[src/rtl/tv80_bus_arbiter_pkg.sv]
// Shared types for the TV80 bus arbiter: FSM state encoding, limits and the
// round-robin search used by the picker.
package tv80_arb_pkg;

  localparam int MAX_NREQ = 8;
  localparam logic [7:0] WDOG_LIMIT = 8'hFF;

  typedef enum logic [2:0] {
    ST_CPU    = 3'd0,
    ST_REQ    = 3'd1,
    ST_SETTLE = 3'd2,
    ST_GRANT  = 3'd3,
    ST_REL    = 3'd4
  } arb_state_e;

  typedef struct packed {
    logic       valid;
    logic [2:0] idx;
  } pick_t;

  // First set bit at or after ptr, wrapping modulo nreq; ptr must be < nreq.
  function automatic pick_t rr_pick(input logic [MAX_NREQ-1:0] req,
                                    input logic [2:0] ptr,
                                    input int nreq);
    pick_t r;
    int k;
    r = '{valid: 1'b0, idx: 3'd0};
    // Scan from the far end so the closest hit to ptr is written last.
    for (int i = MAX_NREQ - 1; i >= 0; i--) begin
      if (i < nreq) begin
        k = int'(ptr) + i;
        if (k >= nreq) k = k - nreq;
        if (req[k[2:0]]) begin
          r.valid = 1'b1;
          r.idx   = k[2:0];
        end
      end
    end
    return r;
  endfunction

endpackage

[src/rtl/tv80_bus_arbiter_if.sv]
// Bus-sharing handshake between the arbiter (master modport) and the core,
// secondary masters and memory mux (slave modport).
interface tv80_bus_arbiter_if #(parameter int NREQ = 2) ();
  // i_req is a level held by a master until it is done; o_gnt is a registered
  // one-hot grant, and a master owns the bus exactly while its o_gnt bit is set.
  logic                     o_busrq_n;
  logic                     i_busak_n;
  logic [NREQ-1:0]          i_req;
  logic [NREQ-1:0]          o_gnt;
  logic                     o_cpu_owns;
  logic [2:0]               o_sel;
  logic                     o_timeout;
  tv80_arb_pkg::arb_state_e o_state;

  modport master (
    output o_busrq_n, o_gnt, o_cpu_owns, o_sel, o_timeout, o_state,
    input  i_busak_n, i_req
  );

  modport slave (
    input  o_busrq_n, o_gnt, o_cpu_owns, o_sel, o_timeout, o_state,
    output i_busak_n, i_req
  );
endinterface

[src/rtl/tv80_bus_arbiter_rr_picker.sv]
// Combinational round-robin search: first requester at or after ptr_i.
module tv80_rr_picker
  import tv80_arb_pkg::*;
#(
  parameter int NREQ = 2
) (
  input  logic [NREQ-1:0] req_i,
  input  logic [2:0]      ptr_i,
  output logic            valid_o,
  output logic [2:0]      idx_o
);
  logic [MAX_NREQ-1:0] req_ext;
  pick_t               pick;

  assign req_ext = MAX_NREQ'(req_i);
  assign pick    = rr_pick(req_ext, ptr_i, NREQ);
  assign valid_o = pick.valid;
  assign idx_o   = pick.idx;
endmodule

[src/rtl/tv80_bus_arbiter.sv]
// Parks the TV80 via BUSRQ_n/BUSAK_n and grants the bus round-robin to NREQ
// secondary masters. Optional grant watchdog: define TV80_ARB_WATCHDOG_EN.
module tv80_bus_arbiter
  import tv80_arb_pkg::*;
#(
  parameter int NREQ   = 2,
  parameter int SETTLE = 1
) (
  input logic              i_clk,
  input logic              i_reset_btn,
  tv80_bus_arbiter_if.master bus
);
  arb_state_e      state_q, state_d;
  logic            busrq_n_q, busrq_n_d;
  logic            cpu_owns_q, cpu_owns_d;
  logic [NREQ-1:0] gnt_q, gnt_d;
  logic [2:0]      sel_q, sel_d;
  logic [2:0]      ptr_q, ptr_d;
  logic [1:0]      settle_q, settle_d;

  logic [NREQ-1:0] blocked, elig, sel_mask, pick_req;
  logic [2:0]      sel_inc, pick_ptr, pick_idx;
  logic            pick_valid, req_sel, wdog_hit, try_pick, go_rel, grant_load;

  assign elig     = bus.i_req & ~blocked;
  assign sel_mask = NREQ'(1'b1) << sel_q;
  assign req_sel  = |(bus.i_req & sel_mask);
  assign sel_inc  = (int'(sel_q) == NREQ - 1) ? 3'd0 : sel_q + 3'd1;

  // On a hand-over the outgoing master is excluded and the search starts just after it.
  assign pick_req = (state_q == ST_GRANT) ? (elig & ~sel_mask) : elig;
  assign pick_ptr = (state_q == ST_GRANT) ? sel_inc : ptr_q;

  tv80_rr_picker #(.NREQ(NREQ)) u_picker (
    .req_i   (pick_req),
    .ptr_i   (pick_ptr),
    .valid_o (pick_valid),
    .idx_o   (pick_idx)
  );

  always_comb begin
    state_d    = state_q;
    busrq_n_d  = busrq_n_q;
    cpu_owns_d = cpu_owns_q;
    gnt_d      = gnt_q;
    sel_d      = sel_q;
    ptr_d      = ptr_q;
    settle_d   = settle_q;
    try_pick   = 1'b0;
    go_rel     = 1'b0;
    grant_load = 1'b0;
    case (state_q)
      ST_CPU: begin
        if (|elig) begin
          busrq_n_d = 1'b0;
          state_d   = ST_REQ;
        end
      end
      ST_REQ: begin
        if (!(|elig)) begin
          go_rel = 1'b1;
        end else if (!bus.i_busak_n) begin
          if (SETTLE == 0) begin
            try_pick = 1'b1;
          end else begin
            settle_d = 2'd0;
            state_d  = ST_SETTLE;
          end
        end
      end
      ST_SETTLE: begin
        if (settle_q == 2'(SETTLE - 1)) try_pick = 1'b1;
        else                            settle_d = settle_q + 2'd1;
      end
      ST_GRANT: begin
        if (!req_sel || wdog_hit) begin
          ptr_d    = sel_inc;
          try_pick = 1'b1;
        end
      end
      ST_REL: begin
        if (bus.i_busak_n) state_d = ST_CPU;
      end
      default: go_rel = 1'b1;
    endcase

    if (try_pick) begin
      if (pick_valid) begin
        gnt_d      = NREQ'(1'b1) << pick_idx;
        sel_d      = pick_idx;
        cpu_owns_d = 1'b0;
        state_d    = ST_GRANT;
        grant_load = 1'b1;
      end else begin
        go_rel = 1'b1;
      end
    end

    // Mux select returns to the core together with BUSRQ_n release.
    if (go_rel) begin
      gnt_d      = '0;
      sel_d      = 3'd0;
      cpu_owns_d = 1'b1;
      busrq_n_d  = 1'b1;
      state_d    = ST_REL;
    end
  end

  always_ff @(posedge i_clk or posedge i_reset_btn) begin
    if (i_reset_btn) begin
      state_q    <= ST_CPU;
      busrq_n_q  <= 1'b1;
      cpu_owns_q <= 1'b1;
      gnt_q      <= '0;
      sel_q      <= 3'd0;
      ptr_q      <= 3'd0;
      settle_q   <= 2'd0;
    end else begin
      state_q    <= state_d;
      busrq_n_q  <= busrq_n_d;
      cpu_owns_q <= cpu_owns_d;
      gnt_q      <= gnt_d;
      sel_q      <= sel_d;
      ptr_q      <= ptr_d;
      settle_q   <= settle_d;
    end
  end

`ifdef TV80_ARB_WATCHDOG_EN
  logic [7:0]      wdog_q, wdog_d;
  logic            timeout_q, timeout_d;
  logic [NREQ-1:0] blocked_q, blocked_d;

  assign wdog_hit = (wdog_q == WDOG_LIMIT);
  assign blocked  = blocked_q;

  // A revoked master stays masked until it lowers its request.
  always_comb begin
    wdog_d    = wdog_q;
    timeout_d = 1'b0;
    blocked_d = blocked_q & bus.i_req;
    if (grant_load)                 wdog_d = 8'd0;
    else if (state_q == ST_GRANT)   wdog_d = wdog_q + 8'd1;
    if (state_q == ST_GRANT && wdog_hit) begin
      timeout_d = 1'b1;
      blocked_d = blocked_d | sel_mask;
    end
  end

  always_ff @(posedge i_clk or posedge i_reset_btn) begin
    if (i_reset_btn) begin
      wdog_q    <= 8'd0;
      timeout_q <= 1'b0;
      blocked_q <= '0;
    end else begin
      wdog_q    <= wdog_d;
      timeout_q <= timeout_d;
      blocked_q <= blocked_d;
    end
  end

  assign bus.o_timeout = timeout_q;
`else
  assign wdog_hit      = 1'b0;
  assign blocked       = '0;
  assign bus.o_timeout = 1'b0;
`endif

  assign bus.o_busrq_n  = busrq_n_q;
  assign bus.o_gnt      = gnt_q;
  assign bus.o_cpu_owns = cpu_owns_q;
  assign bus.o_sel      = sel_q;
  assign bus.o_state    = state_q;
endmodule
[src/flat_wrapper.sv]
// flat-port wrapper written by rule: the top's interface ports become plain ports
module tv80_bus_arbiter_flat import tv80_arb_pkg::*;
#(
  parameter int NREQ   = 2,
  parameter int SETTLE = 1
)
  (i_clk, i_reset_btn, bus_o_busrq_n, bus_o_gnt, bus_o_cpu_owns, bus_o_sel, bus_o_timeout, bus_o_state, bus_i_busak_n, bus_i_req);
  tv80_bus_arbiter_if #(.NREQ(NREQ)) bus_i ();
  input logic i_clk;
  input logic i_reset_btn;
  output wire logic [$bits(bus_i.o_busrq_n)-1:0] bus_o_busrq_n;
  output wire logic [$bits(bus_i.o_gnt)-1:0] bus_o_gnt;
  output wire logic [$bits(bus_i.o_cpu_owns)-1:0] bus_o_cpu_owns;
  output wire logic [$bits(bus_i.o_sel)-1:0] bus_o_sel;
  output wire logic [$bits(bus_i.o_timeout)-1:0] bus_o_timeout;
  output wire logic [$bits(bus_i.o_state)-1:0] bus_o_state;
  input wire logic [$bits(bus_i.i_busak_n)-1:0] bus_i_busak_n;
  input wire logic [$bits(bus_i.i_req)-1:0] bus_i_req;
  assign bus_o_busrq_n = bus_i.o_busrq_n;
  assign bus_o_gnt = bus_i.o_gnt;
  assign bus_o_cpu_owns = bus_i.o_cpu_owns;
  assign bus_o_sel = bus_i.o_sel;
  assign bus_o_timeout = bus_i.o_timeout;
  assign bus_o_state = bus_i.o_state;
  assign bus_i.i_busak_n = bus_i_busak_n;
  assign bus_i.i_req = bus_i_req;
  tv80_bus_arbiter #(.NREQ(NREQ), .SETTLE(SETTLE)) u_core (.i_clk(i_clk), .i_reset_btn(i_reset_btn), .bus(bus_i));
endmodule
[config.mk]
export PLATFORM = ihp-sg13g2
export DESIGN_NAME = tv80_bus_arbiter_flat
export DESIGN_NICKNAME = d
export VERILOG_FILES = /design/src/rtl/tv80_bus_arbiter_pkg.sv /design/src/rtl/tv80_bus_arbiter_if.sv /design/src/rtl/tv80_bus_arbiter_rr_picker.sv /design/src/rtl/tv80_bus_arbiter.sv /design/src/flat_wrapper.sv
export SDC_FILE = /design/constraint.sdc
export NUM_CORES = 1
export LEC_CHECK = 0
export ABC_AREA = 1
export BUFFER_PORTS_ARGS = -buffer_cell sg13g2_buf_4
export CAP_MARGIN = 20
export CORE_AREA = 22 22 85 88
export CTS_BUF_LIST = sg13g2_buf_4 sg13g2_buf_8
export DETAILED_ROUTE_END_ITERATION = 7
export DIE_AREA = 0 0 107 110
export HOLD_SLACK_MARGIN = 0.05
export PLACE_DENSITY_LB_ADDON = 0.2
export SLEW_MARGIN = 20
export SYNTH_ARGS = -nofsm -noshare
export SYNTH_HDL_FRONTEND = slang
export SYNTH_SLANG_ARGS = --single-unit
[constraint.sdc]
create_clock -name i_clk -period 1 [get_ports i_clk]
set_clock_uncertainty 0.15 [all_clocks]
set_input_delay 0.3 -clock i_clk [delete_from_list [all_inputs] [get_ports i_clk]]
set_output_delay 0.3 -clock i_clk [all_outputs]
set_load 0.005 [all_outputs]
# After elaboration in Yosys (flattened, before gate mapping)
# Index checks and enable logic that the tools add are counted.
totals:
  output_inout_bits: 11
  input_bits: 5
  reg_bits: 15
op_classes:
  n_reduce_logical: 14
  mux: 42
  bitwise: 4
  n_lt_le_gt_ge: 4
  n_eq_ne: 8
  addsub: 5
  shifts: 2
ops:
  columns: ["operator", "count"]
  rows:
  - ["$mux 3", 14]
  - ["$mux 2", 7]
  - ["$mux 1", 13]
  - ["$reduce_bool 2->1", 5]
  - ["$eq 3x2->1 const B", 3]
  - ["$pmux 3 s3", 1]
  - ["$lt 3x4->1 const B", 2]
  - ["$mux 4", 2]
  - ["$bmux 1 s3", 2]
  - ["$reduce_and 2->1", 3]
  - ["$shl 1x3->2 const A", 2]
  - ["$sub 3x2->3 const B", 2]
  - ["$add 3x1->4 const B", 1]
  - ["$and 2x2->2", 2]
  - ["$ge 4x2->1 const B", 1]
  - ["$ne 2x2->1 const B", 2]
  - ["$pmux 1 s2", 2]
  - ["$pmux 2 s2", 1]
  - ["$reduce_and 4->1", 1]
  - ["$reduce_or 2->1", 2]
  - ["$reduce_or 4->1", 1]
  - ["$add 3x1->3 const B", 1]
  - ["$eq 3x1->1 const B", 1]
  - ["$eq 3x3->1 const B", 1]
  - ["other kinds (7)", 7]

# Depth between registers and ports, before layout
# Gate-level depths: netlist (run 1).
logic_depth:
  ltp_word: 14
  ltp_mapped: 9
  ltp_nobuf: 8

# By module
# From an unflattened synthesis (run 1), not the netlist that was laid out.
hier_totals:
  cells_unflattened: 113
  area_unflattened_um2: 1573.1
modules_own_cells:
  columns: ["module", "n_inst", "area_per_inst_um2", "cells_each", "seq_area_each_um2"]
  rows:
  - ["tv80_bus_arbiter", 1, 1487.8, 104, 734.8]
  - ["tv80_rr_picker", 1, 85.3, 9, 0.0]

# Worst setup path before layout (run 1)
# No wires, ideal clock.
synth_path:
  kind: "in2reg"
  from: "in bus_i_req[1]"
  to: "reg u_core.state_q[0] (netlist: u_core.bus.o_state[0])"
  path_stages: 6
  path_slack_ns: -0.068
  arrival_time_ns: 0.799
  cell_sequence: "nand2_1 nand4_1 nand3_1 buf_8 nand2_2 nor2b_1"
synth_between:
  elab_chain_cells: 9
  word_cells_on_any_way: 23
  cone_classes: "mux (19); bitwise (2); reduce/logical (2)"
synth_lines:
  columns: ["element", "line", "source"]
  rows:
  - ["from (decl)", "flat_wrapper.sv:18", "input wire logic [$bits(bus_i.i_req)-1:0] bus_i_req;"]
  - ["$and 2x2->2", "tv80_bus_arbiter.sv:31", "assign pick_req = (state_q == ST_GRANT) ? (elig & ~sel_mask) : elig;"]
  - ["$mux 2", "tv80_bus_arbiter.sv:31", null]
  - ["$bmux 1 s3", "tv80_bus_arbiter_pkg.sv:33", "if (req[k[2:0]]) begin"]
  - ["$mux 1 (implied by the code)", "tv80_bus_arbiter_pkg.sv:33", null]
  - ["$mux 4 (2 in a row)", "tv80_bus_arbiter_pkg.sv:33", null]
  - ["$mux 3 or $mux 1 (tied branches)", "tv80_bus_arbiter.sv:88", "if (pick_valid) begin"]
  - ["$mux 3 or $mux 1 (tied branches)", "tv80_bus_arbiter.sv:87", "if (try_pick) begin"]
  - ["$mux 3 (*)", "tv80_bus_arbiter.sv:100", "if (go_rel) begin"]
  - ["named net u_core.state_d[0]", "tv80_bus_arbiter.sv:13", "arb_state_e state_q, state_d;"]
  - ["to (signal assigned)", "tv80_bus_arbiter.sv:119", "state_q <= state_d;"]
  - ["to (decl)", "tv80_bus_arbiter.sv:13", null]
# The timed path passes the listed nets; every way through them passes the cells marked *. The select of a mux whose other input is x is not followed.
# A chain may end at the register's enable or synchronous reset.

# Worst setup path after layout (run 1)
layout_path:
  from: "reg u_core.state_q[2] (netlist: u_core.bus.o_state[2])"
  to: "reg u_core.state_q[1] (netlist: u_core.bus.o_state[1])"
layout_between:
  elab_chain_cells: 12
  word_cells_on_any_way: 29
  cone_classes: "add/sub (3); order compare (2); eq/ne (4); mux (18); reduce/logical (2)"
layout_lines:
  columns: ["element", "line", "source"]
  rows:
  - ["$eq 3x2->1", "tv80_bus_arbiter.sv:31, tv80_bus_arbiter.sv:32, tv80_bus_arbiter.sv:52", null]
  - ["$mux 3", "tv80_bus_arbiter.sv:32", "assign pick_ptr = (state_q == ST_GRANT) ? sel_inc : ptr_q;"]
  - ["$add 3x1->4", "tv80_bus_arbiter_pkg.sv:31", "k = int'(ptr) + i;"]
  - ["$ge 4x2->1 or $sub 3x2->3 (tied branches)", "tv80_bus_arbiter_pkg.sv:32", "if (k >= nreq) k = k - nreq;"]
  - ["$mux 3", "tv80_bus_arbiter_pkg.sv:32", null]
  - ["$bmux 1 s3", "tv80_bus_arbiter_pkg.sv:33", null]
  - ["$mux 1 (implied by the code)", "tv80_bus_arbiter_pkg.sv:33", null]
  - ["$mux 4 (2 in a row)", "tv80_bus_arbiter_pkg.sv:33", null]
  - ["$mux 3 or $mux 1 (tied branches)", "tv80_bus_arbiter.sv:88", null]
  - ["$mux 3 or $mux 1 (tied branches)", "tv80_bus_arbiter.sv:87", null]
  - ["$mux 3 (*)", "tv80_bus_arbiter.sv:100", null]
  - ["named net u_core.state_d[1]", "tv80_bus_arbiter.sv:13", null]
# Marked as above.

==> results.py, run 1 <==
metrics = {
    "outcome": {
        "status": "finished with violations",
        "violations": "negative setup slack",
    },
    "sta": {
        "tightest_slew_ps": 159,
        "rsz0062_at_grt": "true",
        "drv_fanout": 0,
        "fmax_mhz": 867,
        "slew_headroom": 0.937,
        "setup_ws_ps": -153,
        "finalCritPeriodShare": 1.15,
        "period_minus_slack_ps": 1150,
        "setup_viol": 13,
        "hold_viol_final": 0,
        "fin_tns_setup_ps": -1340,
        "slew_violations": 0,
    },
    "grt": {
        "grt_use_total": 0.0313,
        "grt_max_degree": 7,
        "grt_pass1_wl_um": 3950,
        "antenna_found_initial": 0,
        "grt_pass1_vias": 701,
        "grt-ovfl-total": 0,
    },
    "setup_path": {
        "crit_path_end_kind": "flop",
        "r2r-start": "u_core.bus.o_state[2]$_DFF_PP0_",
        "crit_arrival_ps": 1050,
        "critPathMaxStageDelay_ps": 200,
        "critical_path_class": "reg2reg",
        "r2r_slack_ps": -150,
        "cp.required_ps": 900,
        "path_cells": "buf_2, nor2_2, nand4_1, nand3_1, buf_2, buf_1, a22oi_1",
        "path_max_fanout": 4,
        "slowest_stage": "dfrbpq_2",
        "setup.worst_path.start_class": "flop",
        "rr_worst_depth": 7,
        "crit_path_frequent_cell": "buf_2",
        "r2r-end": "u_core.bus.o_state[1]$_DFF_PP0_",
    },
    "yosys": {
        "synth_top_cell_by_area": "dfrbpq_1",
        "synth_flop_cell": "dfrbpq_1",
        "synth_warnings": 1,
        "synth_area_leaders": "dfrbpq_1 (46%), nand2_1 (9.4%), nand3_1 (7.8%)",
        "synth_xor_area_frac": 0,
        "ys_ff_latch": 11,
        "syn_area_sq_um": 1160,
        "synthTopCellsByCount": "nand2_1 (15), dfrbpq_1 (11), nand3_1 (10)",
        "yosys.area_share.simple": 0.338,
        "synth_top_cell_area_share": 0.465,
        "ys_seq_area_frac": 0.465,
        "synth_area_per_cell_sq_um": 13.6,
        "synth-compound-area-share": 0.0876,
        "synth_cell_types": 21,
        "muxShareOfSynthArea": 0,
        "synth_cells": 85,
        "synth_comb_area_leader": "simple AND/OR/NAND/NOR gates",
        "yosysMostFrequentCell": "nand2_1",
    },
    "run": {
        "max-cap-violations": 0,
    },
    "clocking": {
        "clk-insertion-delay-late_ps": 170,
        "cts_tree": "done",
        "max-clock-path-buffers": 2,
        "cts_made_buffers": 3,
        "cts_hold_buf": 0,
        "clk_pin_slew_ps": 40,
        "cts.sinks": 11,
        "htreeDepth": 1,
        "cts_root_buffer": "buf_4",
    },
    "final_layout": {
        "final_core_util": 0.443,
        "area_growth_pct": 54.5,
        "diodes": 0,
        "fill_cells": 258,
        "drive_gt1_frac": 0.355,
        "nets": 144,
    },
    "min_path": {
        "hold_path_depth": 1,
        "hold_path_end": "u_core.ptr_q[2]$_DFFE_PP0P_",
        "hold_class": "reg2reg",
        "hold_start": "u_core.ptr_q[2]$_DFFE_PP0P_",
    },
    "detailed_routing": {
        "drc_errors": 0,
        "wl_um": 2560,
        "dr.pass1.iters": 4,
        "routed_via_density": 4.72,
        "route.metal4.wl_um": 78,
        "ant_nets": 0,
        "drt-metal2-wl_um": 1490,
        "vias": 651,
        "wl_metal3_um": 986,
        "routedWlPerCell_um": 18.5,
        "drtIter0Drc": 51,
    },
    "die": {
        "rows": 17,
        "fp.coreArea_sq_um": 4040,
        "tap_cells": 0,
        "dieWidth_um": 107,
        "die_y_um": 110,
        "die_area_sq_um": 11800,
        "io_pins": 16,
        "start_util": 0.287,
    },
    "power": {
        "p_leak_nw": 152,
        "ir_drop_mv": 9.68,
        "powerDensity_nw_per_um2": 1320,
    },
    "place": {
        "io_buffers": 12,
        "dp_hpwl_um": 1880,
        "gp_congestion": 0.494,
    },
}
-- worst max path at each step --
stage                                     from                         endpoint  slack [ps]  cells past startpoint
2_1_floorplan                     bus_i_req[0]  u_core.bus.o_state[0]$_DFF_PP0_         -60                      6
3_3_place_gp                      bus_i_req[0]   u_core.settle_q[1]$_DFFE_PP0P_        -190                      7
3_5_place_dp                      bus_i_req[0]   u_core.settle_q[1]$_DFFE_PP0P_        -190                      7
4_1_cts        u_core.bus.o_state[1]$_DFF_PP0_  u_core.bus.o_gnt[0]$_DFFE_PP0P_        -130                      8
5_1_grt        u_core.bus.o_state[2]$_DFF_PP0_  u_core.bus.o_gnt[0]$_DFFE_PP0P_        -220                      7
6_report       u_core.bus.o_state[2]$_DFF_PP0_  u_core.bus.o_state[1]$_DFF_PP0_        -150                      7
-- registers in the layout, summed over array words and instances (netlist names) --
signal	count
u_core.bus.o_state	3
u_core.ptr_q	2
u_core.bus.o_gnt	1
u_core.bus.o_busrq_n	1
u_core.bus.o_cpu_owns	1
u_core.settle_q	2
u_core.bus.o_sel	1
-- layout by cell type, fill, tap and decap left out, types with 2 or more instances in the layout --
cell type and instances:
buf_2 12, inv_1 9, o21ai_1 5, a21oi_1 4, buf_8 7, nand3_1 10
inv_4 2, dfrbpq_2 4, nand2_2 5, dfrbpq_1 7, buf_4 12, nor2_1 5
nor2_2 3, nand2_1 12, nor2b_1 5, buf_1 24, tielo 3
-- layout make-up --
class / count / area, sq um / share of cell area
clock buffer: 3 / 43.5 / 0.0243
multi-input combinational: 57 / 523 / 0.292
inverter: 11 / 72.6 / 0.0405
clock inverter: 1 / 5.44 / 0.00304
timing repair buffer: 52 / 579 / 0.323
tie: 3 / 21.8 / 0.0122
sequential: 11 / 546 / 0.305
-- what timing repair did --
action                                  4_1_cts  5_1_grt
setup buffers                                 8        6
endpoints found under the setup margin       14       16
pin swaps                                     6        7
endpoints found under the hold margin         0        0
gates resized for setup                       9       20
-- through the flow --
step           power [mW]  worst slack (ps)  std cells  hold slack (ps)  area [sq um]
2_1_floorplan        1.45             -61.0         87              110          1180
5_1_grt              2.53              -223        138              153          1790
3_5_place_dp         1.84              -192        122              125          1520
4_1_cts              2.18              -128        133              139          1660
3_3_place_gp         1.83              -191        122              126          1520
6_report             2.37              -153        138              135          1790
-- where the power goes --
group	switching (mW)	internal, mW	total (mW)
Combinational	0.533	0.675	1.21
Clock	0.0972	0.113	0.211
Sequential	0.0821	0.865	0.947
-- per-layer routing --
layer | GRT usage | part of all wire | vias up
Metal3 | 0.0468 | 0.39 | 10
Metal1 | - | - | 379
Metal2 | 0.0821 | 0.58 | 262
Metal5 | 0 | 0 | -
Metal4 | 0 | 0.030 | 0
-- kinds of logic after synthesis --
| logic type | after synthesis |
|---|---|
| buffers and inverters | 16 |
| flip-flops | 11 |
| AO/OA/AOI/OAI | 11 |
| AND/OR/NAND/NOR | 46 |
| other | 1 |
-- worst max-delay path, delay by kind of cell (launching register included) --
kind / cells / cell delay [ps]
AOI/OAI and AO/OA: 1 / 60
buffers and inverters: 3 / 270
and+or+nand+nor: 3 / 370
DFF: 1 / 200
Power figures use the tool's default switching activity.
==> run 2, diff against run 1 <==
--- a/config.mk
+++ b/config.mk
@@ -12,8 +12,8 @@
 export CTS_BUF_LIST = sg13g2_buf_4 sg13g2_buf_8
 export DETAILED_ROUTE_END_ITERATION = 7
 export DIE_AREA = 0 0 107 110
-export HOLD_SLACK_MARGIN = 0.05
 export PLACE_DENSITY_LB_ADDON = 0.2
+export SKIP_LAST_GASP = 1
 export SLEW_MARGIN = 20
 export SYNTH_ARGS = -nofsm -noshare
 export SYNTH_HDL_FRONTEND = slang
==> run 2 against run 1 <==
  * The flow still finishes with violations (negative setup slack)
  * Die area unchanged
  * Critical path depth down 3
  * Maximum frequency up 0.23%
  * Sequential power about the same
  * Worst hold slack about the same
  * Critical endpoint is now bus_o_state[0]
  * Largest power group unchanged
==> results.py, run 2 (synthesis results as in run 1) <==
metrics = {
    "outcome": {
        "status": "finished with violations",
        "violations": "negative setup slack",
    },
    "detailed_routing": {
        "drc_errors": 0,
        "dr.pass1.iters": 4,
        "wl_um": 2550,
        "vias": 643,
        "routedWlPerCell_um": 18.5,
        "routed_via_density": 4.66,
        "ant_nets": 0,
        "drtIter0Drc": 38,
    },
    "sta": {
        "slew_headroom": 0.937,
        "setup_viol": 13,
        "fmax_mhz": 869,
        "drv_fanout": 0,
        "finalCritPeriodShare": 1.15,
        "slew_violations": 0,
        "period_minus_slack_ps": 1150,
        "whs_ps": 135,
        "hold_viol_final": 0,
        "fin_tns_setup_ps": -1340,
        "tightest_slew_ps": 159,
        "rsz0062_at_grt": "true",
        "setup_ws_ps": -151,
    },
    "setup_path": {
        "critPathMaxStageDelay_ps": 230,
        "cp-startpoint": "u_core.bus.o_state[0]$_DFF_PP0_",
        "crit_arrival_ps": 700,
        "critical_path_class": "reg2out",
        "r2r_slack_ps": -150,
        "r2r-end": "u_core.bus.o_gnt[0]$_DFFE_PP0P_",
        "crit_path_frequent_cell": "buf_8",
        "path_max_fanout": 5,
        "slowest_stage": "dfrbpq_2",
        "path_cells": "buf_1, buf_8, buf_8, buf_8",
        "crit_path_end_kind": "primary output",
        "rr_worst_depth": 7,
        "path_depth": 4,
        "crit_end": "bus_o_state[0]",
        "r2r-start": "u_core.bus.o_state[2]$_DFF_PP0_",
        "critPathBufInv": 4,
        "setup.worst_path.start_class": "flop",
        "cpLargestDelayFamily": "buffers and inverters",
        "cp.required_ps": 550,
    },
    "die": {
        "io_pins": 16,
        "rows": 17,
        "die_area_sq_um": 11800,
        "start_util": 0.287,
        "die_y_um": 110,
        "fp.coreArea_sq_um": 4040,
        "tap_cells": 0,
        "dieWidth_um": 107,
    },
    "final_layout": {
        "area_growth_pct": 52.1,
        "largest_reg_flops": 3,
        "final_cell_mix": "buf_1 (24), buf_4 (14), nand2_1 (13)",
        "stdcell_area_sq_um": 1760,
        "drive_gt1_frac": 0.341,
        "diodes": 0,
        "nets": 144,
        "final_common_cell": "buf_1",
    },
    "power": {
        "powerDensity_nw_per_um2": 1320,
        "clock_power_share": 0.091,
        "p_leak_nw": 153,
        "switchingPower_uw": 698,
        "pwr-share-comb": 0.502,
        "total_power_mw": 2.32,
        "ir_drop_mv": 9.33,
        "power_switching_share": 0.300,
        "intPower_mw": 1.63,
        "pwr-share-seq": 0.407,
    },
    "place": {
        "dp_hpwl_um": 1880,
        "io_buffers": 12,
        "place_ws_ps": -192,
        "placed_area_sq_um": 1520,
        "gp_congestion": 0.494,
    },
    "grt": {
        "metal2_usage": 0.0821,
        "grt_use_total": 0.0313,
        "grt_max_degree": 7,
        "grt_pass1_wl_um": 3950,
        "antenna_found_initial": 0,
        "top_usage_layer": "Metal2",
        "grt-ovfl-total": 0,
        "grt_util_metal4": 0,
        "grt_pass1_vias": 701,
        "use_metal3": 0.0468,
    },
    "clocking": {
        "cts.sinks": 11,
        "cts_made_buffers": 3,
        "clk-insertion-delay-late_ps": 170,
        "htreeDepth": 1,
        "cts_root_buffer": "buf_4",
        "clk_pin_slew_ps": 40,
        "cts_tree": "done",
        "max-clock-path-buffers": 2,
    },
    "run": {
        "max-cap-violations": 0,
    },
    "min_path": {
        "hold_class": "reg2reg",
    },
}
-- run 2: cell types whose count changed in the layout (fill, tap and decap cells not counted) --
cell,change
buf_4,+2
a21oi_2,-1
buf_8,-2
a21oi_1,+1
nand2_2,-1
nand2_1,+1
-- run 2: repair_timing --
item | in CTS | in global routing
pin swaps | 6 | 7
hold buffers | 0 | 0
setup buffers | 8 | 6
resized for setup | 9 | 16
endpoints found under the setup margin | 14 | 16
-- run 2: worst reg2reg max path: cells and delay by family (launching register included) --
kind | cells | stage delay [ps]
flip-flops | 1 | 200
AND/OR/NAND/NOR | 5 | 500
buffers and inverters | 2 | 200
-- run 2: routing by layer --
metal   vias to the layer above  wire length, um
Metal5                        -                0
Metal4                        0               33
Metal3                        6              976
Metal2                      258             1540
Metal1                      379                -
-- run 2: worst min path at each step --
| stage | cells after the start | slack (ps) | to | start |
|---|---|---|---|---|
| floorplan | 1 | 110 | u_core.ptr_q[2]$_DFFE_PP0P_ | u_core.ptr_q[2]$_DFFE_PP0P_ |
| CTS | 1 | 140 | u_core.ptr_q[2]$_DFFE_PP0P_ | u_core.ptr_q[2]$_DFFE_PP0P_ |
| global placement | 1 | 130 | u_core.ptr_q[2]$_DFFE_PP0P_ | u_core.ptr_q[2]$_DFFE_PP0P_ |
| global route | 1 | 150 | u_core.ptr_q[2]$_DFFE_PP0P_ | u_core.ptr_q[2]$_DFFE_PP0P_ |
| detailed placement | 1 | 130 | u_core.ptr_q[2]$_DFFE_PP0P_ | u_core.ptr_q[2]$_DFFE_PP0P_ |
| finish | 1 | 140 | u_core.ptr_q[2]$_DFFE_PP0P_ | u_core.ptr_q[2]$_DFFE_PP0P_ |
-- run 2: layout make-up --
class	instances	area, sq um
Inverter	11	72.6
Tie cell	3	21.8
Clock inverter	1	5.44
Sequential cell	11	546
Clock buffer	3	43.5
Fill cell	259	2280
Multi-Input combinational cell	57	513
Timing Repair Buffer	52	561
-- run 2: power by group through the flow --
stage | Clock (mW) | Combinational, mW | Sequential (mW)
global placement | 0 | 0.894 | 0.938
detailed placement | 0 | 0.894 | 0.941
CTS | 0.217 | 1.03 | 0.939
floorplan | 0 | 0.505 | 0.942
finish | 0.211 | 1.17 | 0.945
global route | 0.239 | 1.29 | 0.957
-- run 2: per-stage QoR --
step	utilization	instances
after global routing	0.436	138
final	0.436	138
after floorplan	-	87
after detailed placement	0.375	122
after global placement	0.375	122
after CTS	0.410	133
